<file path="config.mk">
export PLATFORM = ihp-sg13g2
export DESIGN_NAME = prores_dc_entropy_encoder_p
export DESIGN_NICKNAME = d
export VERILOG_FILES = /design/src/rtl/prores_dc_entropy_encoder_p.sv
export SDC_FILE = /design/constraint.sdc
export NUM_CORES = 1
export LEC_CHECK = 0
export BUFFER_PORTS_ARGS = -buffer_cell sg13g2_buf_2
export CAP_MARGIN = 30
export CORE_UTILIZATION = 53
export DETAILED_ROUTE_END_ITERATION = 8
export GPL_TIMING_DRIVEN = 0
export PLACE_DENSITY_LB_ADDON = 0.05
export SLEW_MARGIN = 20
export SYNTH_ARGS = -nofsm -noshare
export SYNTH_HDL_FRONTEND = slang
export SYNTH_SLANG_ARGS = --single-unit
</file>
<file path="constraint.sdc">
create_clock -name clk -period 7.6 [get_ports clk]
set_input_delay 1.14 -clock clk [delete_from_list [all_inputs] [get_ports clk]]
set_output_delay 1.14 -clock clk [all_outputs]
set_load 0.01 [all_outputs]
</file>
<file path="src/rtl/prores_dc_entropy_encoder_p.sv">
// ProRes DC-coefficient entropy encoder: slice-scoped DC prediction, sign
// flip, adaptive Exp-Golomb/Rice codebook selection and per-slice bit count,
// as a two-stage valid/ready pipeline.
module prores_dc_entropy_encoder_p #(
  parameter  int COEFF_W = 16,
  parameter  int FIRST_K = 5,
  parameter  int BITS_W  = 20,
  localparam int CODE_W  = 2*COEFF_W+3,
  localparam int LEN_W   = $clog2(CODE_W+1)
) (
  input  logic                      clk,
  input  logic                      reset_n,
  input  logic                      in_valid,
  output logic                      in_ready,
  input  logic signed [COEFF_W-1:0] in_dc,
  input  logic                      in_first,
  input  logic                      in_last,
  output logic                      out_valid,
  input  logic                      out_ready,
  output logic [CODE_W-1:0]         out_code,
  output logic [LEN_W-1:0]          out_len,
  output logic                      out_last,
  output logic [BITS_W-1:0]         slice_bits
);

  localparam int DW = COEFF_W + 1;  // difference width
  localparam int NW = COEFF_W + 2;  // mapped symbol width
  localparam int MW = NW + 1;       // Exp-Golomb m = n + 2^k

  typedef enum logic [2:0] {CB_EGF, CB_EG0, CB_EG1, CB_RICE2, CB_ESC, CB_EG3} cb_e;

  function automatic int unsigned msb_idx(input logic [MW-1:0] v);
    int unsigned r;
    r = 0;
    for (int unsigned i = 0; i < MW; i++)
      if (v[i]) r = i;
    return r;
  endfunction

  logic                      live;
  logic                      s1_full;
  logic                      s1_take;
  logic                      s2_adv;
  logic signed [COEFF_W-1:0] prev_dc;
  logic [DW-1:0]             prev_abs;
  logic                      prev_neg;
  logic [NW-1:0]             s1_n;
  cb_e                       s1_cb;
  logic                      s1_first;
  logic                      s1_last;

  assign s2_adv   = s1_full && (!out_valid || out_ready);
  assign in_ready = live && (!s1_full || s2_adv);
  assign s1_take  = in_valid && in_ready;

  // Stage 1 datapath: prediction difference, sign flip, symbol map, codebook class.
  logic signed [DW-1:0] dc_x, prev_x, d, e;
  logic [DW-1:0]        abs_d;
  logic [NW-1:0]        n;
  cb_e                  cb;
  always_comb begin
    dc_x   = DW'(in_dc);
    prev_x = DW'(prev_dc);
    d      = dc_x - prev_x;
    abs_d  = d[DW-1] ? -d : d;
    if (in_first)      e = dc_x;
    else if (prev_neg) e = -d;
    else               e = d;
    // s(e) = ~(2e) for negative e in two's complement
    n  = e[DW-1] ? {~e, 1'b1} : {e, 1'b0};
    cb = CB_EG3;
    if (in_first) cb = CB_EGF;
    else begin
      case (prev_abs)
        DW'(0):  cb = CB_EG0;
        DW'(1):  cb = CB_EG1;
        DW'(2):  cb = (n < NW'(8)) ? CB_RICE2 : CB_ESC;
        default: cb = CB_EG3;
      endcase
    end
  end

  // Stage 2 datapath: codeword, length and running slice bit total.
  logic [NW-1:0]     n_src;
  logic [MW-1:0]     m;
  int unsigned       k, lg, len_i;
  logic [CODE_W-1:0] code_c;
  logic [LEN_W-1:0]  len_c;
  logic [BITS_W-1:0] base, bits_c;
  logic [BITS_W:0]   sum;
  always_comb begin
    n_src = (s1_cb == CB_ESC) ? s1_n - NW'(8) : s1_n;
    case (s1_cb)
      CB_EGF:  k = FIRST_K;
      CB_EG0:  k = 0;
      CB_EG1:  k = 1;
      default: k = 3;
    endcase
    m      = MW'(n_src) + (MW'(1) << k);
    lg     = msb_idx(m);
    len_i  = 2*lg + 1 - k;
    code_c = CODE_W'(m);
    if (s1_cb == CB_ESC) len_i = len_i + 3;
    if (s1_cb == CB_RICE2) begin
      len_i  = 32'(s1_n >> 2) + 3;
      code_c = CODE_W'({1'b1, s1_n[1:0]});
    end
    len_c  = LEN_W'(len_i);
    // The slice_bits register always holds the total of the most recently
    // loaded beat, which is exactly the accumulator the next beat builds on;
    // beats reach stage 2 strictly in output order.
    base   = s1_first ? '0 : slice_bits;
    sum    = {1'b0, base} + (BITS_W+1)'(len_c);
    bits_c = sum[BITS_W] ? '1 : sum[BITS_W-1:0];
  end

  // Input acceptance is enabled from the first clock edge after reset release.
  always_ff @(posedge clk or negedge reset_n) begin
    if (!reset_n) live <= 1'b0;
    else          live <= 1'b1;
  end

  // Predictor state advances only on accepted beats.
  always_ff @(posedge clk or negedge reset_n) begin
    if (!reset_n) begin
      prev_dc  <= '0;
      prev_abs <= DW'(3);
      prev_neg <= 1'b0;
    end else if (s1_take) begin
      prev_dc  <= in_dc;
      prev_abs <= in_first ? DW'(3) : abs_d;
      prev_neg <= in_first ? 1'b0 : d[DW-1];
    end
  end

  // Stage 1 register slot.
  always_ff @(posedge clk or negedge reset_n) begin
    if (!reset_n) begin
      s1_full  <= 1'b0;
      s1_n     <= '0;
      s1_cb    <= CB_EG3;
      s1_first <= 1'b0;
      s1_last  <= 1'b0;
    end else if (s1_take) begin
      s1_full  <= 1'b1;
      s1_n     <= n;
      s1_cb    <= cb;
      s1_first <= in_first;
      s1_last  <= in_last;
    end else if (s2_adv) begin
      s1_full  <= 1'b0;
    end
  end

  // Stage 2 / output register slot, held while stalled.
  always_ff @(posedge clk or negedge reset_n) begin
    if (!reset_n) begin
      out_valid  <= 1'b0;
      out_code   <= '0;
      out_len    <= '0;
      out_last   <= 1'b0;
      slice_bits <= '0;
    end else if (s2_adv) begin
      out_valid  <= 1'b1;
      out_code   <= code_c;
      out_len    <= len_c;
      out_last   <= s1_last;
      slice_bits <= bits_c;
    end else if (out_ready) begin
      out_valid  <= 1'b0;
    end
  end

endmodule

</file>
Yosys cells after proc, flatten, opt, wreduce, memory -nomap -nowiden. Index checks and enable logic that the tools add are counted.

Bits in registers: 122. Input port bits: 22. Output and inout bits: 64. Logic and storage cells: 81.

Add/sub/neg operators: 9. $lt $le $gt $ge: 1. Eq/ne operators: 6. Shifts and indexed selects: 1. Multiplexer cells: 38. Bitwise gates (word level): 1. Reductions and logical operators: 11.

Operator list (count): 5-bit two-way mux (16); 17-bit two-way mux (4); 20-bit two-way mux (2); 18-bit two-way mux (2); 1-bit by 32-bit << shifter with 19-bit output (first input constant) (1); 20-bit by 6-bit adder with 21-bit output (1); 18-bit by 19-bit adder with 19-bit output (1); 19-bit two-way mux (1); 18-bit by 4-bit < comparator with 1-bit output (second input constant) (1); 3-bit one-hot mux with 3 select lines (2); 18-bit by 4-bit subtractor with 18-bit output (second input constant) (1); 17-bit by 1-bit == test with 1-bit output (second input constant) (1); 17-bit by 2-bit == test with 1-bit output (second input constant) (1); 17-bit zero test (1); 17-bit negation (1); 17-bit inverter (1); 16-bit by 16-bit subtractor with 17-bit output (1); 6-bit by 2-bit adder with 6-bit output (second input constant) (2); 6-bit two-way mux (2); 6-bit by 1-bit adder with 6-bit output (second input constant) (1); 3-bit by 2-bit == test with 1-bit output (second input constant) (2); 1-bit two-way mux (6); 3-bit two-way mux (2); 6-bit by 3-bit subtractor with 6-bit output (1); other kinds (8) (13).

Logic depth before layout (Yosys ltp). Gate-level depths: netlist of run 1.

Word-level depth: 29. Mapped depth: 25. Depth with buffers taken out: 16.

Worst setup path before layout of run 1. Ideal clock, no wire load.

Kind: input -> register. Start point: in in_dc[3]. End point: reg s1_n[10]. Library setup time: 126 ps. Arrival time: 3615 ps. Data required time: 7474 ps. Setup slack: 3859 ps. Stages on the path: 19. Buffers on the path: 5. Cell sequence: buf_1 nor2b_1 a221oi_1 a221oi_1 a21o_1 buf_1 and4_1 o21ai_1 a221oi_1 buf_1 nand3_1 nor2_1 inv_1 or4_1 a221oi_1 buf_1 buf_1 xor2_1 o21ai_1.

Cells in the longest elaborated chain, start to end: 6.

RTL lines: start: declaration (line 15) `input logic signed [COEFF_W-1:0] in_dc,`; 16-bit by 16-bit subtractor with 17-bit output * (line 64) `d = dc_x - prev_x;`; 17-bit negation (line 67) `else if (prev_neg) e = -d;`; 17-bit two-way mux * (line 67); 17-bit two-way mux * (line 66) `if (in_first) e = dc_x;`; 17-bit inverter (line 70) `n = e[DW-1] ? {~e, 1'b1} : {e, 1'b0};`; 18-bit two-way mux * (line 70); end signal: assignment (line 146) `s1_n <= n;`; end: declaration (line 47) `logic [NW-1:0] s1_n;`.

Mark *: on every way between the ends. The rest lies on a longest branch, timed or not. A chain may end at the register's enable or synchronous reset.

Worst setup path in the final report of run 1.
Start point: reg s1_cb[1]. End point: reg slice_bits[5].

Cells in the longest elaborated chain, start to end: 29. Elaborated cells on any way between the ends: 34. Classes of those cells: add/sub: 5; eq/ne: 4; shift: 1; mux: 23; reduce/logical: 1.

RTL lines: start: declaration (line 48) `cb_e s1_cb;`; start signal: assignment (line 141) `s1_cb <= CB_EG3;`; start signal: assignment (line 147) `s1_cb <= cb;`; 3-bit by 2-bit == test with 1-bit output (tied with other cells) (line 93) `case (s1_cb)`; 3-bit one-hot mux with 3 select lines (line 93); 1-bit by 32-bit << shifter with 19-bit output (line 99) `m = MW'(n_src) + (MW'(1) << k);`; 18-bit by 19-bit adder with 19-bit output (line 99); 1-bit two-way mux (line 36) `if (v[i]) r = i;`; 2-bit two-way mux (line 36); 5-bit two-way mux (16 in series) (line 36); 6-bit by 1-bit adder with 6-bit output (line 101) `len_i = 2*lg + 1 - k;`; 6-bit by 3-bit subtractor with 6-bit output (line 101); 6-bit by 2-bit adder with 6-bit output (line 103) `if (s1_cb == CB_ESC) len_i = len_i + 3;`; 6-bit two-way mux (line 103); 6-bit two-way mux * (line 104) `if (s1_cb == CB_RICE2) begin`; 20-bit by 6-bit adder with 21-bit output * (line 113) `sum = {1'b0, base} + (BITS_W+1)'(len_c);`; 20-bit two-way mux * (line 114) `bits_c = sum[BITS_W] ? '1 : sum[BITS_W-1:0];`; end signal: assignment (line 168) `slice_bits <= bits_c;`; end: declaration (line 23) `output logic [BITS_W-1:0] slice_bits`.

Marked as above.

==> results.json, run 1 <==
{
  "hold_class": "register to register",
  "busiest_layer": "Metal2",
  "worst_slew_pin_slew_ns": 0.389,
  "period_share_pct": 56.6,
  "required_ns": 7.76,
  "track_usage_pct": 11.2,
  "diodes": 0,
  "clockBufferDepth": 2,
  "globalplace.congestion": 0.489,
  "rrSetupSlack_ns": 3.30,
  "finalNonFillerCells": 1375,
  "cellLeakagePower_nw": 805,
  "finalSetupViolations": 0,
  "post-cts-setup-buffer-count": 0,
  "port-buffer-count": 59,
  "use_metal3_pct": 17.0,
  "syn-instance-count": 1201,
  "core_area_mm2": 0.0293,
  "groute.layer.metal2.usage_pct": 28.6,
  "grt_pass1_wl_um": 56400,
  "start_util_pct": 53.9,
  "die_height_um": 208,
  "antenna_found_initial": 0,
  "avgSynthCellArea_um2": 13.2,
  "syn_to_final_growth_pct": 12.5,
  "endpoint_kind": "register",
  "crit_type": "register to register",
  "clk_pin_slew_worst_paths_ns": 0.03,
  "cts_tree": "done",
  "power_density_mw_per_mm2": 144,
  "dp_cells": 1350,
  "nFillCells": 1626,
  "ys_seq_area_share_pct": 32.2,
  "worstPathArrival_ns": 4.46,
  "max-slew-margin-rel_pct": 84.5,
  "cts_resized": 0,
  "use_metal4_pct": 0.473,
  "grt_pass1_vias": 8726,
  "setup_tns_ns": 0,
  "drive_gt1_share_pct": 8.07,
  "cts-root-buf": "buf_8",
  "place.detailed.hpwl_um": 28900,
  "postRouteAntennaNets": 0,
  "die_w_um": 208,
  "crit_path_frequent_cell": "buf_1",
  "whs_ns": 0.279,
  "rows": 45,
  "cp-start-kind": "register",
  "critPathMaxStageDelay_ns": 0.35,
  "synth-seq-cells": 104,
  "dr.pass1.iters": 5,
  "final_max_slew_viol_count": 0,
  "grt_max_degree": 17,
  "clk_latency_ns": 0.31,
  "drc": 0,
  "status": "finished with violations",
  "cts_buffers": 17,
  "htree_levels": 4,
  "drv_fanout": 1,
  "period_minus_slack_ns": 4.30,
  "synth_cell_types": 38,
  "via_per_inst": 6.57,
  "critPathSlowestCell": "nor4_2",
  "cts_hold_buffers": 0,
  "maxCapViolCount": 0,
  "hold_viol": 0,
  "cp_max_fo": 8,
  "peakVddDrop_v": 0.00216,
  "overflow": 0,
  "wl_per_cell_um": 26.1,
  "dieArea_mm2": 0.0431,
  "grt_setup_unrepaired": "false",
  "max_freq_mhz": 233,
  "nets": 1391,
  "vias": 9038,
  "yosysWarnings": 1,
  "nWellTaps": 0,
  "wl_um": 36000,
  "syn_area_mm2": 0.0158,
  "pin_count": 86,
  "drtIter0Drc": 568,
  "violations": "max-fanout violations",
  "finClkSkew_ns": 0.0105,
  "cts_sinks": 104
}
==> Yosys cell counts <==
master / n / area share (%)
a21o_1: 36 / 2.9
a21oi_1: 65 / 3.7
a21oi_2: 2 / 0.18
a221oi_1: 31 / 2.8
a22oi_1: 30 / 2.1
and2_1: 27 / 1.5
and3_1: 12 / 0.96
and4_1: 11 / 1.0
buf_1: 107 / 4.9
buf_2: 10 / 0.57
buf_4: 9 / 0.83
buf_8: 3 / 0.45
dfrbpq_1: 104 / 32
inv_1: 59 / 2.0
mux2_1: 29 / 3.3
nand2_1: 155 / 7.1
nand2_2: 1 / 0.069
nand2b_1: 24 / 1.4
nand2b_2: 1 / 0.092
nand3_1: 30 / 1.7
nand3b_1: 8 / 0.64
nand4_1: 24 / 1.7
nor2_1: 72 / 3.3
nor2_2: 2 / 0.14
nor2b_1: 24 / 1.4
nor2b_2: 1 / 0.080
nor3_1: 39 / 2.2
nor3_2: 2 / 0.21
nor4_1: 20 / 1.4
nor4_2: 4 / 0.55
o21ai_1: 137 / 7.9
or2_1: 11 / 0.63
or3_1: 11 / 0.88
or4_1: 7 / 0.64
tiehi: 1 / 0.046
tielo: 1 / 0.046
xnor2_1: 57 / 5.2
xor2_1: 34 / 3.1
==> cell type report <==
type                    instances  area, µm²  share of cell area, %
plain buffers                 129       1070                   6.01
clock buffers                  17        749                   4.21
clock inverters                 8       43.5                  0.245
inverters                      59        321                   1.81
multi-input cells             907       9310                   52.3
flip-flops and latches        104       5090                   28.6
tie cells                      17        123                  0.694
repair buffers                134       1080                   6.07
==> per-layer routing <==
| layer | vias up | routed length, µm |
|---|---|---|
| Metal5 | - | 49 |
| Metal4 | 2 | 1850 |
| Metal3 | 321 | 15200 |
| Metal2 | 4177 | 18900 |
| Metal1 | 4538 | - |
==> critical path, delay by kind of cell, from the launching register on <==
family                 cells  cell delay (ns)
buffers and inverters     13             1.73
DFF                        1             0.22
and+or+nand+nor            9             1.39
AOI/OAI and AO/OA          7             0.83
==> stage by stage <==
stage               power (mW)  utilization (%)  cell area, µm²  setup slack, ns
global route              2.71             60.7           17800             2.92
global placement          2.02             56.1           16500             3.21
CTS                       2.56             60.7           17800             3.43
floorplan                 1.76                -           15900             3.86
finish                    2.56             60.7           17800             3.30
detailed placement        2.06             58.0           17000             3.19
==> registers in the layout (all words and copies together), names as in the netlist, 3 cells and up <==
register	flops
slice_bits	20
out_code	19
s1_n	17
prev_abs	16
prev_dc	16
out_len	6
s1_cb	3
==> kinds of logic (layout without fill, tap and decap cells) <==
| logic type | after synthesis | in the layout | synth area share [%] |
|---|---|---|---|
| flops | 104 | 104 | 32.2 |
| buf+inv | 188 | 347 | 8.79 |
| other cells | 2 | 17 | 0.0918 |
| mux | 29 | 29 | 3.33 |
| xor+xnor | 91 | 91 | 8.36 |
| simple gates | 486 | 486 | 27.6 |
| compound gates | 301 | 301 | 19.6 |
==> where the power goes <==
part | switching (mW) | total [mW] | internal, mW
combinational | 0.616 | 1.05 | 0.438
sequential | 0.0631 | 1.01 | 0.951
clock | 0.174 | 0.493 | 0.319
total | 0.853 | 2.56 | 1.71
==> placed cells by master, fill, tap and decap left out, types with 31 or more instances in the layout <==
cell type / Yosys / routed
a21o_1: 36 / 36
a21oi_1: 65 / 65
a221oi_1: 31 / 31
buf_1: 107 / 182
buf_2: 10 / 69
dfrbpq_1: 104 / 104
inv_1: 59 / 67
nand2_1: 155 / 155
nor2_1: 72 / 72
nor3_1: 39 / 39
o21ai_1: 137 / 137
xnor2_1: 57 / 57
xor2_1: 34 / 34
==> path summary, 6_finish.rpt <==
check                      depth (start not counted)                    endpoint               startpoint
max in group asynchronous                          5     prev_abs[2]$_DFFE_PN0P_                  reset_n
min reg2reg                                        2     out_code[7]$_DFFE_PN0P_  out_code[7]$_DFFE_PN0P_
max reg2reg                                       29   slice_bits[5]$_DFFE_PN0P_     s1_cb[1]$_DFFE_PN0P_
min                                                2     out_code[7]$_DFFE_PN0P_  out_code[7]$_DFFE_PN0P_
max                                               29   slice_bits[5]$_DFFE_PN0P_     s1_cb[1]$_DFFE_PN0P_
min in group asynchronous                          3  slice_bits[10]$_DFFE_PN0P_                  reset_n
No activity file was read; power rests on OpenSTA's default activity.
==> inputs of run 2 (changes only) <==
ABC_AREA = 1   (was unset)
clock period = 3.7 ns   (was 7.6 ns; I/O delays follow)
==> run 2 against run 1 <==
Net effect: the flow finishes with violations (max-fanout violations, negative setup slack); worst hold slack better by 0.0067 ns; clock skew is 0.0038 ns lower; design area is 9.4% lower; routed wire length is 20% lower; total power is 82% higher; clock-buffer cell count stayed put; critical endpoint is now slice_bits[13]$_DFFE_PN0P_; largest cell class unchanged; largest power group is now sequential cells; highest routed layer unchanged.
==> results.json, run 2 <==
{
  "maxCapViolCount": 0,
  "crit_type": "register to register",
  "syn_area_mm2": 0.0129,
  "vias": 7349,
  "final_core_util_pct": 68.5,
  "place_area_mm2": 0.0140,
  "busiest_layer": "Metal2",
  "required_ns": 3.87,
  "top_register": "slice_bits",
  "diodes": 0,
  "power_density_mw_per_mm2": 289,
  "synth_cell_types": 34,
  "clockBufferDepth": 2,
  "synthFlopType": "dfrbpq_1",
  "synth_area_leaders": "dfrbpq_1, nand2_1, xnor2_1",
  "synth_area_leader_cell": "dfrbpq_1",
  "start_util_pct": 54.8,
  "dp_cells": 1115,
  "dr.pass1.iters": 5,
  "worstPathArrival_ns": 4.22,
  "critPathMaxStageDelay_ns": 0.21,
  "yosysWarnings": 1,
  "hold_viol": 0,
  "wl_per_cell_um": 22.5,
  "antenna_found_initial": 0,
  "worst_slew_pin_slew_ns": 0.338,
  "globalplace.congestion": 0.490,
  "rows": 40,
  "cts_tree": "done",
  "drv_fanout": 1,
  "max_freq_mhz": 247,
  "peakVddDrop_v": 0.00450,
  "violations": "max-fanout violations, negative setup slack",
  "final_max_slew_viol_count": 0,
  "nWellTaps": 0,
  "cts_sinks": 104,
  "pin_count": 86,
  "whs_ns": 0.286,
  "cp-start-kind": "register",
  "overflow": 0,
  "use_metal4_pct": 0.489,
  "finalSetupViolations": 20,
  "synth-seq-cells": 104,
  "path_buf_inv": 9,
  "die_w_um": 191,
  "nets": 1298,
  "grt_setup_unrepaired": "true",
  "period_minus_slack_ns": 4.06,
  "via_per_inst": 5.73,
  "wl_um": 28800,
  "finalNonFillerCells": 1282,
  "drtIter0Drc": 426,
  "period_share_pct": 110,
  "status": "finished with violations",
  "power_mw": 4.66,
  "track_usage_pct": 10.6,
  "mostFrequentLayoutCells": "buf_1, nand2_1, inv_1",
  "crit_path_frequent_cell": "nand3_1",
  "yosys-top-cells-count": "nand2_1, inv_1, dfrbpq_1",
  "syn-instance-count": 984,
  "setup_ws_ns": -0.356,
  "finClkSkew_ns": 0.00667,
  "synth.most_common_cell": "nand2_1",
  "avgSynthCellArea_um2": 13.1,
  "cts_buffers": 17,
  "nFillCells": 1241,
  "cts-root-buf": "buf_8",
  "setup_tns_ns": -6.36,
  "stdcell_area_mm2": 0.0161,
  "dieArea_mm2": 0.0365,
  "ys_seq_area_share_pct": 39.5,
  "die_height_um": 191,
  "cellLeakagePower_nw": 552,
  "critPathSlowestCell": "dfrbpq_2",
  "yosysTopAreaCellShare_pct": 39.5,
  "clk_latency_ns": 0.30,
  "largestRegisters": "slice_bits: 20 flops, out_code: 19 flops, s1_n: 17 flops",
  "clk_pin_slew_worst_paths_ns": 0.03,
  "max-slew-margin-rel_pct": 86.5,
  "cp_max_fo": 8,
  "place.detailed.hpwl_um": 21100,
  "core_area_mm2": 0.0235,
  "final_common_cell": "buf_1",
  "cpLargestDelayFamily": "simple AND/OR/NAND/NOR gates",
  "largest_reg_flops": 20,
  "drive_gt1_share_pct": 16.2,
  "grt_pass1_wl_um": 45100,
  "use_metal3_pct": 16.7,
  "hold_class": "register to register",
  "place_ws_ns": -0.733,
  "grt_pass1_vias": 7163,
  "drc": 0,
  "endpoint_kind": "register",
  "grt_max_degree": 17,
  "port-buffer-count": 68,
  "htree_levels": 4,
  "syn_to_final_growth_pct": 25.0,
  "groute.layer.metal2.usage_pct": 26.1,
  "postRouteAntennaNets": 0
}
run 2: changes by cell type in the layout (fill, tap and decap cells not counted), moves of 29 or more:
cell / before / now
a221oi_1: 31 / 0
inv_1: 67 / 125
nor3_1: 39 / 6
buf_1: 182 / 224
o21ai_1: 137 / 82
nand2_2: 1 / 39
a21o_1: 36 / 7
run 2: logic make-up after synthesis:
logic type,after synthesis,share of synthesized area [%]
and+or+nand+nor,413,26.6
AOI/OAI and AO/OA,197,14.6
other,2,0.113
DFF,104,39.5
xor gates and xnor gates,77,8.67
muxes,8,1.13
buffers and inverters,183,9.44
run 2: worst paths after layout:
path / to / cells past startpoint / slack, ns / startpoint
max: slice_bits[13]$_DFFE_PN0P_ / 38 / -0.36 / s1_cb[1]$_DFFE_PN0P_
min: out_code[9]$_DFFE_PN0P_ / 2 / 0.29 / out_code[9]$_DFFE_PN0P_
max reg2reg: slice_bits[13]$_DFFE_PN0P_ / 38 / -0.36 / s1_cb[1]$_DFFE_PN0P_
min reg2reg: out_code[9]$_DFFE_PN0P_ / 2 / 0.29 / out_code[9]$_DFFE_PN0P_
max in group asynchronous: slice_bits[10]$_DFFE_PN0P_ / 5 / 2.28 / reset_n
min in group asynchronous: slice_bits[15]$_DFFE_PN0P_ / 2 / 0.61 / reset_n
run 2: final cells by class:
cell class / count / area (µm²) / share of cell area, %
Multi-Input combinational cell: 695 / 6800 / 42.2
Sequential cell: 104 / 5100 / 31.7
Timing Repair Buffer: 259 / 2080 / 12.9
Clock buffer: 17 / 749 / 4.65
Inverter: 126 / 706 / 4.38
Buffer: 56 / 510 / 3.16
Tie cell: 17 / 123 / 0.766
Clock inverter: 8 / 43.5 / 0.270
run 2: per-layer routing:
layer	wire length [µm]	share of wire [%]
Metal5	6	0.021
Metal2	15000	52
Metal4	1450	5.0
Metal3	12300	43
run 2: worst register-to-register path, delay by kind of cell, from the launching register on:
family                    cells  stage delay (ns)
AOI/OAI and AO/OA             4             0.36
and+or+nand+nor              24             2.34
xor gates and xnor gates      1             0.13
buffers and inverters         9             0.89
DFF                           1             0.21
run 2: power by group:
| group | internal (mW) | switching (mW) |
|---|---|---|
| Clock | 0.654 | 0.332 |
| Combinational | 0.693 | 0.934 |
| Sequential | 1.93 | 0.120 |
run 2: what timing repair did:
item,in CTS,in global routing
setup buffers,132,36
pin swaps,43,55
cloned,0,0
setup endpoints to repair,23,23
resized for setup,43,36
hold buffers,0,0
==> inputs of run 3 (changes only) <==
clock period = 5 ns   (was 3.7 ns; I/O delays follow)
==> run 3 against run 2 <==
Net effect: the run ends with max-fanout violations unresolved; critical path depth decreased by 1; clock-buffer cell count unchanged; first-iteration DRC count decreased by 4.2%; core utilization decreased by 5.7 points; flip-flop and latch count unchanged; setup slack improved by 0.91 ns; design area decreased by 8.4%; clock skew decreased by 0.00098 ns.
==> results.json, run 3 (same netlist as run 2, synthesis figures left out) <==
{
  "status": "finished with violations",
  "violations": "max-fanout violations",
  "postRouteAntennaNets": 0,
  "post-cts-setup-buffer-count": 0,
  "finalSetupViolations": 0,
  "crit_type": "primary input to register",
  "drc": 0,
  "die_height_um": 191,
  "peakVddDrop_v": 0.00430,
  "combPwrFrac_pct": 31.4,
  "cts_sinks": 104,
  "antenna_found_initial": 0,
  "use_metal3_pct": 16.2,
  "mostFrequentLayoutCells": "nand2_1, inv_1, dfrbpq_1",
  "vias": 6688,
  "grt_pass1_wl_um": 41900,
  "whs_ns": 0.287,
  "setup_tns_ns": 0,
  "cts_tree": "done",
  "core_area_mm2": 0.0235,
  "wl_per_cell_um": 23.1,
  "clk_pin_slew_worst_paths_ns": 0.03,
  "p_seq_share_pct": 46.3,
  "max_freq_mhz": 225,
  "finClkSkew_ns": 0.00569,
  "grt_setup_unrepaired": "false",
  "overflow": 0,
  "clockBufferDepth": 2,
  "port-buffer-count": 68,
  "cts_buffers": 17,
  "worstHoldStart": "out_code[10]$_DFFE_PN0P_",
  "final_common_cell": "nand2_1",
  "grt_max_degree": 17,
  "cts_resized": 0,
  "cp_max_fo": 8,
  "syn_to_final_growth_pct": 14.5,
  "final_core_util_pct": 62.8,
  "maxCapViolCount": 0,
  "power_switching_mw": 0.949,
  "pin_count": 86,
  "via_per_inst": 5.86,
  "globalplace.congestion": 0.503,
  "grt_pass1_vias": 6708,
  "diodes": 0,
  "endpoint_kind": "register",
  "cp-start-kind": "primary input",
  "wl_um": 26400,
  "crit_path_frequent_cell": "nor2_1",
  "rrSetupSlack_ns": 0.61,
  "die_w_um": 191,
  "place_area_mm2": 0.0140,
  "required_ns": 5.15,
  "clk_latency_ns": 0.30,
  "internal-power_mw": 2.32,
  "dr.pass1.iters": 5,
  "worstReg2RegStart": "s1_cb[1]$_DFFE_PN0P_",
  "max-slew-margin-rel_pct": 87.5,
  "largestRegisters": "slice_bits: 20 flops, out_code: 19 flops, s1_n: 17 flops",
  "clkPwrFrac_pct": 22.3,
  "stdcell_area_mm2": 0.0148,
  "power_density_mw_per_mm2": 222,
  "track_usage_pct": 9.84,
  "final_max_slew_viol_count": 0,
  "nets": 1157,
  "dieArea_mm2": 0.0365,
  "cts_hold_buffers": 0,
  "drive_gt1_share_pct": 11.8,
  "critPathSlowestCell": "xnor2_1",
  "start_util_pct": 54.8,
  "period_share_pct": 88.8,
  "top_register": "slice_bits",
  "rows": 40,
  "hold_class": "register to register",
  "largest_reg_flops": 20,
  "nWellTaps": 0,
  "critPathMaxStageDelay_ns": 0.22,
  "p_sw_share_pct": 29.0,
  "drv_fanout": 1,
  "cts-root-buf": "buf_8",
  "place.detailed.hpwl_um": 21400,
  "hold_viol": 0,
  "dp_cells": 1116,
  "period_minus_slack_ns": 4.44,
  "groute.layer.metal2.usage_pct": 23.8,
  "busiest_layer": "Metal2",
  "worstPathArrival_ns": 4.59,
  "drtIter0Drc": 408,
  "use_metal4_pct": 0.134,
  "htree_levels": 4,
  "regArea_mm2": 0.00509,
  "worst_slew_pin_slew_ns": 0.314,
  "crit_start": "in_dc[1]",
  "cellLeakagePower_nw": 621,
  "multi_input_area_mm2": 0.00657,
  "finalNonFillerCells": 1141,
  "nFillCells": 1310
}
run 3: cell types whose count changed in the layout (fill, tap and decap cells not counted), sizes merged:
cell  before  now
buf      332  191
run 3: area by class of cell:
cell class | instances | area share [%]
clock buffers | 17 | 5.07
flip-flops and latches | 104 | 34.5
clock inverters | 8 | 0.295
tie cells | 17 | 0.835
plain buffers | 57 | 3.54
inverters | 126 | 4.71
multi-input cells | 695 | 44.5
repair buffers | 117 | 6.59
run 3: power by group through the flow:
| stage | combinational, mW | clock [mW] | sequential [mW] |
|---|---|---|---|
| floorplan | 0.696 | 0 | 1.53 |
| global placement | 0.990 | 0 | 1.52 |
| detailed placement | 1.02 | 0 | 1.52 |
| CTS | 1.03 | 0.741 | 1.52 |
| global route | 1.15 | 0.768 | 1.54 |
| finish | 1.03 | 0.730 | 1.51 |
run 3: path summary, 6_finish.rpt:
| check | to | cells after the start |
|---|---|---|
| worst max-delay path | s1_cb[1]$_DFFE_PN0P_ | 37 |
| worst min-delay path | out_code[10]$_DFFE_PN0P_ | 2 |
| worst max register to register | slice_bits[13]$_DFFE_PN0P_ | 36 |
| worst min register to register | out_code[10]$_DFFE_PN0P_ | 2 |
| max in group asynchronous | prev_abs[13]$_DFFE_PN0P_ | 4 |
| min in group asynchronous | s1_last$_DFFE_PN0P_ | 2 |
run 3: critical path: cells and delay by family:
family	cells	cell delay (ns)
buffers and inverters	10	0.89
AOI/OAI and AO/OA	6	0.58
and+or+nand+nor	18	1.84
xor gates and xnor gates	3	0.53
run 3: per-layer routing:
layer	part of all wire (%)	wire, µm	vias to the layer above
Metal1	-	-	3535
Metal2	51	13500	2996
Metal3	45	11900	157
Metal4	3.8	993	0
Metal5	0	0	-
run 3: per-stage QoR:
stage	power [mW]	worst slack [ns]
6_report	3.27	0.559
5_1_grt	3.45	0.128
4_1_cts	3.29	0.562
3_5_place_dp	2.55	0.295
3_3_place_gp	2.51	0.446
2_1_floorplan	2.23	1.01
